### src/rtl/apple1_pkg.sv
// -----------------------------------------------------------------------------
// apple1_pkg
// Shared constants for the Apple-1 style keyboard port.
//   KBD_ADDR      - CPU address of the keyboard data register (KBD)
//   KBDCR_ADDR    - CPU address of the keyboard control/status register (KBDCR)
//   KBD_READY_BIT - bit position of the "key ready" flag in both registers
// The register window decodes on A0 only, so kbd_reg_e names the two
// registers by that single address bit.
// -----------------------------------------------------------------------------
package apple1_pkg;

    localparam logic [15:0] KBD_ADDR      = 16'hD010;
    localparam logic [15:0] KBDCR_ADDR    = 16'hD011;
    localparam int          KBD_READY_BIT = 7;

    typedef enum logic {
        REG_KBD   = 1'b0,
        REG_KBDCR = 1'b1
    } kbd_reg_e;

endpackage

### src/rtl/kbd_fifo.sv
// -----------------------------------------------------------------------------
// kbd_fifo
// Synchronous DEPTH x DATA_W FIFO with flush, used as the keyboard type-ahead.
// Push/pop arbitration lives here so the caller only presents requests.
//   sys_clock - rising-edge clock
//   reset     - synchronous, active-high; clears pointers and occupancy
//   flush     - synchronous clear, same effect as reset, wins over push/pop
//   push      - write request; accepted when not full, or full with a pop
//   push_data - value written at the tail
//   pop       - read request; accepted only when not empty
//   head      - entry at the head (valid when empty = 0)
//   count     - current occupancy, 0..DEPTH
//   empty     - occupancy is zero
//   pop_ok    - the pop request is accepted this cycle
//   dropped   - a push is refused because the FIFO is full and not popping
// -----------------------------------------------------------------------------
module kbd_fifo #(
    parameter int DEPTH  = 16,
    parameter int DATA_W = 7
) (
    input  logic                     sys_clock,
    input  logic                     reset,
    input  logic                     flush,
    input  logic                     push,
    input  logic [DATA_W-1:0]        push_data,
    input  logic                     pop,
    output logic [DATA_W-1:0]        head,
    output logic [$clog2(DEPTH):0]   count,
    output logic                     empty,
    output logic                     pop_ok,
    output logic                     dropped
);

    localparam int AW = $clog2(DEPTH);
    localparam int CW = AW + 1;

    logic [DATA_W-1:0] mem [DEPTH];
    logic [AW-1:0]     wr_ptr;
    logic [AW-1:0]     rd_ptr;
    logic              full;
    logic              push_ok;

    assign empty   = (count == '0);
    assign full    = (count == CW'(DEPTH));
    assign pop_ok  = pop & ~empty;
    // A full FIFO can still take a key if the head leaves in the same cycle.
    assign push_ok = push & (~full | pop_ok);
    assign dropped = push & full & ~pop_ok;
    assign head    = mem[rd_ptr];

    // NOTE: sequential state uses non-blocking assignments so every register
    // samples the pre-edge values, independent of statement order.
    always_ff @(posedge sys_clock) begin
        if (reset || flush) begin
            wr_ptr <= '0;
            rd_ptr <= '0;
            count  <= '0;
        end else begin
            // DEPTH is a power of two, so pointer wrap is plain overflow.
            if (push_ok) wr_ptr <= wr_ptr + AW'(1);
            if (pop_ok)  rd_ptr <= rd_ptr + AW'(1);
            case ({push_ok, pop_ok})
                2'b10:   count <= count + CW'(1);
                2'b01:   count <= count - CW'(1);
                default: count <= count;
            endcase
        end
    end

    // NOTE: the storage array has no reset; occupancy guards every read, so
    // clearing it would only add a reset fan-out to every RAM bit.
    always_ff @(posedge sys_clock) begin
        if (!reset && !flush && push_ok) begin
            mem[wr_ptr] <= push_data;
        end
    end

endmodule

### src/rtl/keyboard_buffer.sv
// -----------------------------------------------------------------------------
// keyboard_buffer
// Apple-1 keyboard port (KBD / KBDCR at 0xD010-0xD011) with a type-ahead FIFO.
//   sys_clock - rising-edge system clock
//   reset     - synchronous, active-high
//   cpu_clken - CPU clock enable; qualifies every CPU access
//   key_valid - one-cycle key strobe from the key source
//   key_data  - ASCII code, bit 7 ignored
//   flush     - one-cycle request to empty the buffer, wins over push/pop
//   cs        - chip select for the register window
//   address   - A0: 0 = KBD data (read pops), 1 = KBDCR status
//   rd        - CPU read strobe
//   dout      - combinational register read data
//   count     - current FIFO occupancy
//   overflow  - one-cycle pulse after a key was dropped on a full buffer
// Build option: define KBD_UPCASE_EN to fold 'a'..'z' to 'A'..'Z' on entry.
// -----------------------------------------------------------------------------
module keyboard_buffer
    import apple1_pkg::*;
#(
    parameter int DEPTH  = 16,
    parameter int DATA_W = 7
) (
    input  logic                     sys_clock,
    input  logic                     reset,
    input  logic                     cpu_clken,
    input  logic                     key_valid,
    input  logic [7:0]               key_data,
    input  logic                     flush,
    input  logic                     cs,
    input  logic                     address,
    input  logic                     rd,
    output logic [7:0]               dout,
    output logic [$clog2(DEPTH):0]   count,
    output logic                     overflow
);

    kbd_reg_e          reg_sel;
    logic [6:0]        key_code;
    logic              pop_req;
    logic [DATA_W-1:0] head;
    logic              empty;
    logic              pop_ok;
    logic              dropped;
    logic [DATA_W-1:0] last_byte;
    logic [6:0]        head7;
    logic [6:0]        last7;

    assign reg_sel = kbd_reg_e'(address);
    assign pop_req = cpu_clken & cs & rd & (reg_sel == REG_KBD);

    // NOTE: always_comb assigns a default first so no path leaves a variable
    // unassigned, which would otherwise infer a latch.
    always_comb begin
        key_code = key_data[6:0];
`ifdef KBD_UPCASE_EN
        if (key_code >= 7'h61 && key_code <= 7'h7A) begin
            key_code = key_code - 7'h20;
        end
`endif
    end

    kbd_fifo #(
        .DEPTH  (DEPTH),
        .DATA_W (DATA_W)
    ) u_fifo (
        .sys_clock (sys_clock),
        .reset     (reset),
        .flush     (flush),
        .push      (key_valid),
        .push_data (DATA_W'(key_code)),
        .pop       (pop_req),
        .head      (head),
        .count     (count),
        .empty     (empty),
        .pop_ok    (pop_ok),
        .dropped   (dropped)
    );

    // KBD keeps showing the last consumed key (ready bit clear) once the
    // buffer drains, as the original single-latch Apple-1 port did.
    always_ff @(posedge sys_clock) begin
        if (reset || flush) begin
            last_byte <= '0;
            overflow  <= 1'b0;
        end else begin
            if (pop_ok) last_byte <= head;
            overflow <= dropped;
        end
    end

    assign head7 = 7'(head);
    assign last7 = 7'(last_byte);

    always_comb begin
        dout = 8'h00;
        case (reg_sel)
            REG_KBD:   dout = empty ? {1'b0, last7} : {1'b1, head7};
            REG_KBDCR: dout[KBD_READY_BIT] = ~empty;
            default:   dout = 8'h00;
        endcase
    end

endmodule

### config.mk
export PLATFORM = asap7
export DESIGN_NAME = keyboard_buffer
export DESIGN_NICKNAME = d
export VERILOG_FILES = /design/src/rtl/apple1_pkg.sv /design/src/rtl/kbd_fifo.sv /design/src/rtl/keyboard_buffer.sv
export SDC_FILE = /design/constraint.sdc
export NUM_CORES = 1
export LEC_CHECK = 0
export CAP_MARGIN = 20
export CORE_ASPECT_RATIO = 1.25
export CORE_MARGIN = 2
export CORE_UTILIZATION = 55
export CORNER = WC
export CTS_CLUSTER_SIZE = 16
export DETAILED_ROUTE_END_ITERATION = 6
export DONT_BUFFER_PORTS = 1
export PLACE_DENSITY = 0.73
export SYNTH_ARGS = -nofsm -noshare
export SYNTH_HDL_FRONTEND = slang
export SYNTH_SLANG_ARGS = --single-unit
### constraint.sdc
# times in ps, capacitances in fF
create_clock -name sys_clock -period 590 [get_ports sys_clock]
set_clock_uncertainty 10 [all_clocks]
set_input_delay 59 -clock sys_clock [delete_from_list [all_inputs] [get_ports sys_clock]]
set_output_delay 59 -clock sys_clock [all_outputs]
set_load 5 [all_outputs]
==> Word level (Yosys, flattened, before mapping) <==
Memory sizes are Yosys's and may differ from the RTL's. A register that Yosys moved wholly into a read port is not among the register bits.
Index checks and enable logic that the tools add are counted.
{ "totals": {"reg_bits": 21, "ramBits": 112, "input_bits": 16, "out_inout_bits": 14, "wordCells": 40, "memories": 1} }
{ "classes": {"n_addsub": 4, "n_eq_ne": 3, "n_mux": 8, "bitwise_logic": 12, "n_reduce_logical": 7} }
{ "mem_list": {"columns": ["name", "depth", "word_bits", "rd", "rd_clocked_by_memory_dff", "wr", "line_no", "source"], "rows": [
  ["u_fifo.mem", 16, 7, 1, 1, 1, "kbd_fifo.sv:37", "logic [DATA_W-1:0] mem [DEPTH];"]
]} }
{ "op_table": {"columns": ["cell", "n"], "rows": [
  ["one-hot mux 5 bit (2 select lines)", 1],
  ["adder 4 x 1 -> 4 bit (second input constant)", 2],
  ["two-way mux 4 bit", 2],
  ["two-way mux 8 bit", 1],
  ["bitwise AND 1 bit", 7],
  ["two-way mux 7 bit", 1],
  ["adder 5 x 1 -> 5 bit (second input constant)", 1],
  ["equality test 5 bit (second input constant)", 1],
  ["logical NOT 5 bit", 1],
  ["subtractor 5 x 1 -> 5 bit (second input constant)", 1],
  ["inverter 1 bit", 4],
  ["equality test 2 x 1 -> 1 bit (second input constant)", 1],
  ["equality test 2 bit (second input constant)", 1],
  ["logical AND 1 bit", 2],
  ["logical NOT 1 bit", 2],
  ["two-way mux 1 bit", 2],
  ["one-hot mux 1 bit (2 select lines)", 1],
  ["nonzero test 2 bit", 1],
  ["logical OR 1 bit", 1],
  ["OR 1 bit", 1]
]} }

==> Depth between registers and ports, before layout <==
Gate-level depths: netlist of run 1.
{ "depth": {"ltp_word": 9, "ltp_mapped": 9} }

==> Hierarchy <==
Synthesis of run 1 repeated with hierarchy kept, for this count alone.
{ "unflattened": {"cells_unflattened": 777, "area_unflattened_um2": 97.744} }
{ "modules_own_cells": {"columns": ["mod", "instances", "cells_each", "area_per_inst_um2"], "rows": [
  ["kbd_fifo", 1, 718, 90.338],
  ["keyboard_buffer", 1, 59, 7.407]
]} }

==> Least setup slack after synthesis of run 1 <==
Ideal clock, no wire load.
{ "synth_path": {"kind": "register to register", "startpoint": "reg u_fifo.count[2]", "endpoint": "reg u_fifo.count[4]", "arrival_ps": 497.7, "t_required_ps": 551.7, "setup_slack_ps": 54.0, "path_stages_with_launch": 10, "synth_period_minus_slack_ps": 536.0, "path_cell_list": "DFFHQNx1 -> BUFx4f -> AND5x2 -> OR5x1 -> INVx1 -> FAx1 -> INVx1 -> AND5x1 -> OA21x2 -> OA21x2"} }
{ "synth_via": {"elab_chain_len": 7, "elab_cells_between_ends": 13, "classes_between": "2 x add/sub; 3 x eq/ne; 1 x mux; 5 x bitwise; 2 x reduce/logical"} }
{ "synth_lines": {"columns": ["item", "line_no", "source"], "rows": [
  ["start, declared", "kbd_fifo.sv:28", "output logic [$clog2(DEPTH):0] count,"],
  ["start signal, assigned", "kbd_fifo.sv:63", "2'b10: count <= count + CW'(1);"],
  ["start signal, assigned", "kbd_fifo.sv:64", "2'b01: count <= count - CW'(1);"],
  ["start signal, assigned", "kbd_fifo.sv:65", "default: count <= count;"],
  ["logical NOT 5 bit", "kbd_fifo.sv:43", "assign empty = (count == '0);"],
  ["inverter 1 bit", "kbd_fifo.sv:45", "assign pop_ok = pop & ~empty;"],
  ["bitwise AND 1 bit", "kbd_fifo.sv:45", null],
  ["OR 1 bit", "kbd_fifo.sv:47", "assign push_ok = push & (~full | pop_ok);"],
  ["bitwise AND 1 bit", "kbd_fifo.sv:47", null],
  ["equality test 2 x 1 -> 1 bit / equality test 2 bit (equally long branches)", "kbd_fifo.sv:62", "case ({push_ok, pop_ok})"],
  ["one-hot mux 5 bit (2 select lines) / nonzero test 2 bit (equally long branches)", null, null]
]} }
Parallel ways exist; a longest one is shown, timed or not.
A chain may end at the register's enable or synchronous reset.

==> impl_table.tex, run 1 <==
\begin{tabular}{lr}
\hline
Metric & Value \\
\hline
\multicolumn{2}{l}{\textbf{Outcome}} \\
Status & complete, but fails checks \\
Violated checks & negative setup slack \\
\multicolumn{2}{l}{\textbf{Placed design}} \\
Number of port buffers & 0 \\
Global placement routability congestion & 0.552 \\
Cell count after placement & 898 \\
Half-perimeter wire length after placement & 1.41 mm \\
Worst setup timing slack at the placement stage & 53.7 ps \\
\multicolumn{2}{l}{\textbf{Min path}} \\
Cell count of the worst hold path & 4 \\
Path type of the worst min-delay path & input port to flop \\
Hold Startpoint & address \\
\multicolumn{2}{l}{\textbf{GRT}} \\
M4 track demand over resource & 0.0185 \\
GR Util M2 & 0.176 \\
Tot GR Track Use & 0.0849 \\
Most Crowded Layer GR & M3 \\
Largest net degree at the start of global routing & 39 \\
Wire length of the first global-routing pass & 3.36 mm \\
Total congestion overflow & 0 \\
Vias in the first global route & 6681 \\
GR Util M3 & 0.188 \\
\multicolumn{2}{l}{\textbf{Finish}} \\
Most common cell after layout, fill and taps aside & DFFHQNx1\_ASAP7\_75t\_R \\
Finished Layout Cells & 962 \\
Leading cell types in the layout, fill and taps excluded & DFFHQNx1\_ASAP7\_75t\_R (136), INVx1\_ASAP7\_75t\_R (127), AND3x1\_ASAP7\_75t\_R (118), AO21x1\_ASAP7\_75t\_R (112), NAND2x1\_ASAP7\_75t\_R (75) \\
Fin nets & 856 \\
Antenna Diode Count & 0 \\
Fraction of final layout cells sized beyond drive strength 1 & 0.252 \\
Area growth from synthesis to layout & 9.39\% \\
\multicolumn{2}{l}{\textbf{Worst setup path}} \\
Worst reg2reg path endpoint & u\_fifo.count[4]\$\_SDFFE\_PP0P\_ \\
Worst reg-to-reg path cell count & 8 \\
Largest driver fanout on the critical path & 8 \\
Launch point of the worst reg-to-reg path & u\_fifo.count[4]\$\_SDFFE\_PP0P\_ \\
Category of the most critical setup path & flop to output pin \\
Top cell family by delay on the critical path & flip-flops \\
Capture point of the critical path & dout[5] \\
Signal arrival time at the worst endpoint & 539 ps \\
Count of buffer and inverter cells on the critical path & 2 \\
Endpoint kind of the worst setup timing path & output pin \\
FF-to-FF setup slack & 55 ps \\
Worst path depth & 7 \\
Cell with the biggest individual delay on the critical path & DFFHQNx3\_ASAP7\_75t\_R \\
Largest stage delay on the critical path & 119 ps \\
Required time of the critical path & 521 ps \\
Cells along the critical path & BUFx12f, BUFx16f, NAND2x1, OA211x2, OR3x1, AND3x2, OA31x2 \\
Critical Path Source Type & flop \\
\multicolumn{2}{l}{\textbf{Timing}} \\
Relative slew margins & 0.0921 \\
Fin crit period & 608 ps \\
Setup repair after global routing missed its margin & yes \\
Share of the clock period used by the worst path after layout & 1.03 \\
Worst Setup Slack, final & -18.2 ps \\
Worst Tran Pin Value & 291 ps \\
Fin. Hold Viols & 0 \\
Setup violations, final & 7 \\
Count of pins over their slew limit & 0 \\
Peak clock frequency supported by timing & 1.64 GHz \\
\multicolumn{2}{l}{\textbf{Clock network}} \\
Number of CTS-inserted buffers & 17 \\
H-Tree Level Count & 4 \\
Root Driver & BUFx4\_ASAP7\_75t\_R \\
TritonCTS clock tree & built \\
Clock transition time at the flip-flop clock pins of the worst setup and hold paths & 23 ps \\
Clock latency on the worst-skew pair & 127 ps \\
CTS max path bufs & 2 \\
Clock sink total & 137 \\
\multicolumn{2}{l}{\textbf{Detailed routing}} \\
Routed via count & 7296 \\
DRC violation count after routing & 0 \\
Routed length on M3 & 1.18 mm \\
Routed wire length & 2.21 mm \\
Count of nets left with antenna violations after detail routing & 0 \\
1st-pass router iterations & 4 \\
Detailed-routing wirelength on M2 & 770 um \\
Routed length on M4 & 187 um \\
Initial DRC count & 169 \\
Detailed-route vias per instance & 7.58 \\
Avg WL per Cell & 2.30 um \\
\multicolumn{2}{l}{\textbf{Yosys}} \\
Part of the Yosys area used for sequential elements & 0.398 \\
Adder and majority cell fraction of the synthesized area & 0.00203 \\
Async S/R FF share, synth & 0 \\
Simple-gate share of the synthesized area & 0.241 \\
Largest family of logic cells by synthesized area & compound AO/OA/AOI/OAI gates \\
Number of distinct library cell variants in the gate-level netlist after synthesis & 31 \\
Top flip-flop cell by instance count after synthesis & DFFHQNx1\_ASAP7\_75t\_R \\
Post-synthesis xor/xnor area fraction & 0.0112 \\
Post-synthesis instance total & 831 \\
Synthesized-area fraction occupied by ao, oa, aoi and oai cells & 0.241 \\
Synth warnings & 1 \\
Flop and latch count out of synthesis & 137 \\
Post-Syn Area & 100 um2 \\
Syn\_area\_per\_cell & 0.121 um2 \\
Total nets after synthesis & 848 \\
\multicolumn{2}{l}{\textbf{Floorplanning}} \\
I/O pin cnt & 30 \\
Die ar. & 307 um2 \\
Initial Utilization & 0.564 \\
Die height & 19.1 um \\
Die width & 16.1 um \\
Area of the core & 178 um2 \\
Row Count & 55 \\
\multicolumn{2}{l}{\textbf{Power}} \\
Leak & 1540 nW \\
Pwr per Cell Area & 4430 mW/mm2 \\
Maximum VDD drop & 1680 uV \\
\multicolumn{2}{l}{\textbf{Run}} \\
Max-cap violations & 0 \\
\hline
\end{tabular}
[routing by layer]
metal	part of all wire	vias up
M1	-	2816
M2	0.35	3974
M3	0.53	445
M4	0.085	61
M5	0.032	0
M6	0	0
M7	0	-
[cell type report]
type / instances / area [um2]
Tap cell: 110 / 3.21
Clock buffer: 27 / 4.72
Timing Repair Buffer: 54 / 5.74
Multi-Input combinational cell: 500 / 50.2
Clock inverter: 5 / 0.365
Sequential cell: 137 / 40.0
Fill cell: 922 / 68.1
Inverter: 129 / 5.67
[where the power goes]
group / switching (mW) / internal, mW
Clock: 0.0837 / 0.129
Sequential: 0.00360 / 0.228
Combinational: 0.0214 / 0.0201
[through the flow]
stage	power (mW)	setup TNS (ps)	utilization	hold WS, ps	instance area [um2]
3_3_place_gp	0.274	0	0.564	79.1	100
4_1_cts	0.485	-46.9	0.606	2.88	108
5_1_grt	0.497	-208	0.617	2.30	110
6_report	0.487	-101	0.617	8.12	110
3_5_place_dp	0.275	0	0.564	79.7	100
2_1_floorplan	0.273	0	-	74.6	100
[how the worst min path moves through the flow]
stage | endpoint
after global routing | u_fifo.count[3]$_SDFFE_PP0P_
after detailed placement | u_fifo.mem[14][0]$_DFFE_PP_
after CTS | u_fifo.rd_ptr[2]$_SDFFE_PP0P_
final | u_fifo.rd_ptr[2]$_SDFFE_PP0P_
after global placement | u_fifo.mem[15][0]$_DFFE_PP_
after floorplan | u_fifo.count[3]$_SDFFE_PP0P_
[logic make-up (layout without fill, tap and decap cells)]
kind of cell | after synthesis | in the layout
simple gates | 271 | 271
flops | 137 | 137
fa+ha+maj | 1 | 1
compound gates | 221 | 221
buf+inv | 194 | 215
xor+xnor | 7 | 7
[worst min-delay path: cells and delay by family]
kind | cells | cell delay [ps]
and+or+nand+nor | 4 | 100
[what timing repair did]
item,4_1_cts,5_1_grt
gates resized for setup,30,15
hold buffers,14,1
gates cloned,2,4
endpoints found under the hold margin,124,1
setup buffers,3,8
pin swaps,7,22
setup endpoints to repair,7,7
[state kept, by name (all words and copies together) (netlist names), named ones only]
register,cells
overflow,1
u_fifo.count,5
u_fifo.rd_ptr,4
u_fifo.mem,112
u_fifo.wr_ptr,4
last7,7
[cells in the mapped netlist, types with 2 or more instances]
library cell	count	area, um2
DFFHQNx1_ASAP7_75t_R	137	39.9
AND3x1_ASAP7_75t_R	132	11.5
INVx1_ASAP7_75t_R	128	5.60
AO21x1_ASAP7_75t_R	112	9.80
NAND2x1_ASAP7_75t_R	77	6.74
OA211x2_ASAP7_75t_R	63	7.35
BUFx2_ASAP7_75t_R	52	3.79
OR3x1_ASAP7_75t_R	30	2.62
AOI21x1_ASAP7_75t_R	17	1.98
OA31x2_ASAP7_75t_R	14	3.06
AND2x2_ASAP7_75t_R	12	1.05
BUFx3_ASAP7_75t_R	8	0.700
OA21x2_ASAP7_75t_R	7	0.714
NOR2x1_ASAP7_75t_R	6	0.525
BUFx4f_ASAP7_75t_R	5	0.583
XNOR2x2_ASAP7_75t_R	5	0.802
AND4x1_ASAP7_75t_R	4	0.408
AO31x2_ASAP7_75t_R	3	0.700
OR4x1_ASAP7_75t_R	3	0.306
AO32x1_ASAP7_75t_R	2	0.233
OAI21x1_ASAP7_75t_R	2	0.233
OR2x2_ASAP7_75t_R	2	0.175
XOR2x2_ASAP7_75t_R	2	0.321
Power figures use the tool's default switching activity.
==> run 2, diff against run 1 <==
--- a/config.mk
+++ b/config.mk
@@ -14,6 +14,8 @@
 export DETAILED_ROUTE_END_ITERATION = 6
 export DONT_BUFFER_PORTS = 1
 export PLACE_DENSITY = 0.73
+export RECOVER_POWER = 100
+export REMOVE_ABC_BUFFERS = 1
 export SYNTH_ARGS = -nofsm -noshare
 export SYNTH_HDL_FRONTEND = slang
 export SYNTH_SLANG_ARGS = --single-unit
==> run 2 against run 1 <==
The run still ends with negative setup slack unresolved. Sequential share of layout area decreased by 0.058 points. Hold slack got worse by 0.062 ps. Combinational power decreased by 3%. Non-clock buffer count decreased by 8. Clock power increased by 25%. Routed wire length decreased by 4.1%. Die area unchanged. Critical path depth decreased by 1. Via count decreased by 1.3%. Clock-buffer cell count decreased by 3. Critical path type unchanged. Critical endpoint is now dout[4].
==> impl_table.tex, run 2 (synthesized netlist as in run 1, its figures left out) <==
\begin{tabular}{lr}
\hline
Metric & Value \\
\hline
\multicolumn{2}{l}{\textbf{Timing}} \\
Setup violations, final & 7 \\
Peak clock frequency supported by timing & 1.66 GHz \\
Share of the clock period used by the worst path after layout & 1.02 \\
Setup repair after global routing missed its margin & yes \\
Worst Tran Pin Value & 196 ps \\
Worst Setup Slack, final & -11.6 ps \\
Fin. Hold Viols & 0 \\
Total negative setup slack & -55.1 ps \\
Fin crit period & 602 ps \\
Relative slew margins & 0.386 \\
Count of pins over their slew limit & 0 \\
\multicolumn{2}{l}{\textbf{Floorplanning}} \\
Die ar. & 307 um2 \\
Initial Utilization & 0.564 \\
Die height & 19.1 um \\
I/O pin cnt & 30 \\
Row Count & 55 \\
Area of the core & 178 um2 \\
Die width & 16.1 um \\
\multicolumn{2}{l}{\textbf{Finish}} \\
Sequential cell area & 40.0 um2 \\
Register with the most flip-flops & u\_fifo.mem \\
Total of fill cells in the finished design & 898 \\
Antenna Diode Count & 0 \\
Leading cell types in the layout, fill and taps excluded & DFFHQNx1\_ASAP7\_75t\_R (136), INVx1\_ASAP7\_75t\_R (128), AND3x1\_ASAP7\_75t\_R (118), AO21x1\_ASAP7\_75t\_R (112), NAND2x1\_ASAP7\_75t\_R (77) \\
Multi-input combinational cell area & 49.9 um2 \\
Fraction of final layout cells sized beyond drive strength 1 & 0.242 \\
Fin nets & 848 \\
Area growth from synthesis to layout & 9.56\% \\
Most common cell after layout, fill and taps aside & DFFHQNx1\_ASAP7\_75t\_R \\
Largest register FFs & 112 \\
\multicolumn{2}{l}{\textbf{Detailed routing}} \\
Avg WL per Cell & 2.22 um \\
1st-pass router iterations & 4 \\
Count of nets left with antenna violations after detail routing & 0 \\
Routed via count & 7201 \\
Routed wire length & 2.12 mm \\
DRC violation count after routing & 0 \\
Detailed-route vias per instance & 7.55 \\
Initial DRC count & 229 \\
\multicolumn{2}{l}{\textbf{Placed design}} \\
Number of port buffers & 0 \\
Half-perimeter wire length after placement & 1.39 mm \\
Global placement routability congestion & 0.569 \\
\multicolumn{2}{l}{\textbf{Worst setup path}} \\
Cells along the critical path & BUFx12f, BUFx4f, OA211x2, OR3x1, AND3x2, OA31x2 \\
Largest stage delay on the critical path & 119 ps \\
Largest driver fanout on the critical path & 12 \\
Signal arrival time at the worst endpoint & 533 ps \\
FF-to-FF setup slack & 40 ps \\
Launch point of the worst reg-to-reg path & u\_fifo.count[4]\$\_SDFFE\_PP0P\_ \\
Cell with the biggest individual delay on the critical path & DFFHQNx3\_ASAP7\_75t\_R \\
Critical Path Source Type & flop \\
Endpoint kind of the worst setup timing path & output pin \\
Worst reg-to-reg path cell count & 6 \\
Required time of the critical path & 521 ps \\
Worst reg2reg path endpoint & u\_fifo.count[0]\$\_SDFFE\_PP0P\_ \\
Category of the most critical setup path & flop to output pin \\
\multicolumn{2}{l}{\textbf{Power}} \\
Maximum VDD drop & 1770 uV \\
Leak & 1540 nW \\
Overall power consumption & 0.537 mW \\
Pwr per Cell Area & 4880 mW/mm2 \\
\multicolumn{2}{l}{\textbf{Clock network}} \\
Clock transition time at the flip-flop clock pins of the worst setup and hold paths & 23 ps \\
H-Tree Level Count & 4 \\
CTS max path bufs & 2 \\
TritonCTS clock tree & built \\
Root Driver & BUFx4\_ASAP7\_75t\_R \\
Number of CTS-inserted buffers & 17 \\
Clock latency on the worst-skew pair & 127 ps \\
Clock sink total & 137 \\
\multicolumn{2}{l}{\textbf{Outcome}} \\
Status & complete, but fails checks \\
Violated checks & negative setup slack \\
\multicolumn{2}{l}{\textbf{GRT}} \\
Vias in the first global route & 6476 \\
Largest net degree at the start of global routing & 33 \\
Wire length of the first global-routing pass & 3.29 mm \\
Total congestion overflow & 0 \\
Tot GR Track Use & 0.0829 \\
\multicolumn{2}{l}{\textbf{Run}} \\
Max-cap violations & 0 \\
\multicolumn{2}{l}{\textbf{Min path}} \\
Hold Startpoint & key\_valid \\
Path type of the worst min-delay path & input port to flop \\
End point of the worst hold path & u\_fifo.count[3]\$\_SDFFE\_PP0P\_ \\
Cell count of the worst hold path & 3 \\
\hline
\end{tabular}
run 2: cell count changes in the layout (fill, tap and decap cells not counted), sizes merged:
cell | before | now
INV | 134 | 137
BUF | 81 | 70
run 2: through the flow:
step	instances	util	hold slack [ps]	setup slack, ps	instance area, um2
global placement	898	0.565	79.5	56.7	101
detailed placement	898	0.565	79.6	53.4	101
CTS	954	0.618	5.41	-5.34	110
finish	954	0.618	8.06	-11.6	110
floorplan	766	-	77.1	-373	95.4
global route	954	0.618	2.92	-23.1	110
run 2: worst max path at each step:
stage | cells after the start | startpoint | to
2_1_floorplan | 4 | flop | dout[0]
3_5_place_dp | 8 | u_fifo.count[2]$_SDFFE_PP0P_ | u_fifo.count[4]$_SDFFE_PP0P_
5_1_grt | 7 | flop | dout[5]
3_3_place_gp | 8 | u_fifo.count[2]$_SDFFE_PP0P_ | u_fifo.count[4]$_SDFFE_PP0P_
6_report | 6 | flop | dout[4]
4_1_cts | 7 | flop | dout[5]
run 2: area by class of cell:
cell class	count	share of cell area
multi-input cells	500	0.454
flip-flops and latches	137	0.363
clock buffers	24	0.0530
inverters	129	0.0514
repair buffers	46	0.0431
well taps	110	0.0291
clock inverters	8	0.00662
run 2: repair_timing:
item                                    CTS  global route
pin swaps                                10             5
gates cloned                              3             0
hold buffers                             14             0
resized for setup                        37             1
endpoints found under the hold margin   128             0
endpoints found under the setup margin    7             7
setup buffers                             7             0
run 2: critical path, delay by kind of cell, from the launching register on:
kind	cells	cell delay, ps
flip-flops	1	119
buffers and inverters	2	86
AND/OR/NAND/NOR	2	88
AO/OA/AOI/OAI	2	107
run 2: metal layers:
metal  track usage  up-vias  wire [um]
M2           0.177     3930        762
M5          0.0198        0         37
M4          0.0243       32        214
M7               0        -          0
M6               0        0          0
M1               -     2800          -
M3           0.179      439       1110
run 2: power breakdown:
group	switching (mW)	internal, mW	leakage [nW]
registers	0.00349	0.228	351
logic	0.0212	0.0190	1050
clock network	0.0914	0.172	136
total	0.116	0.419	1540
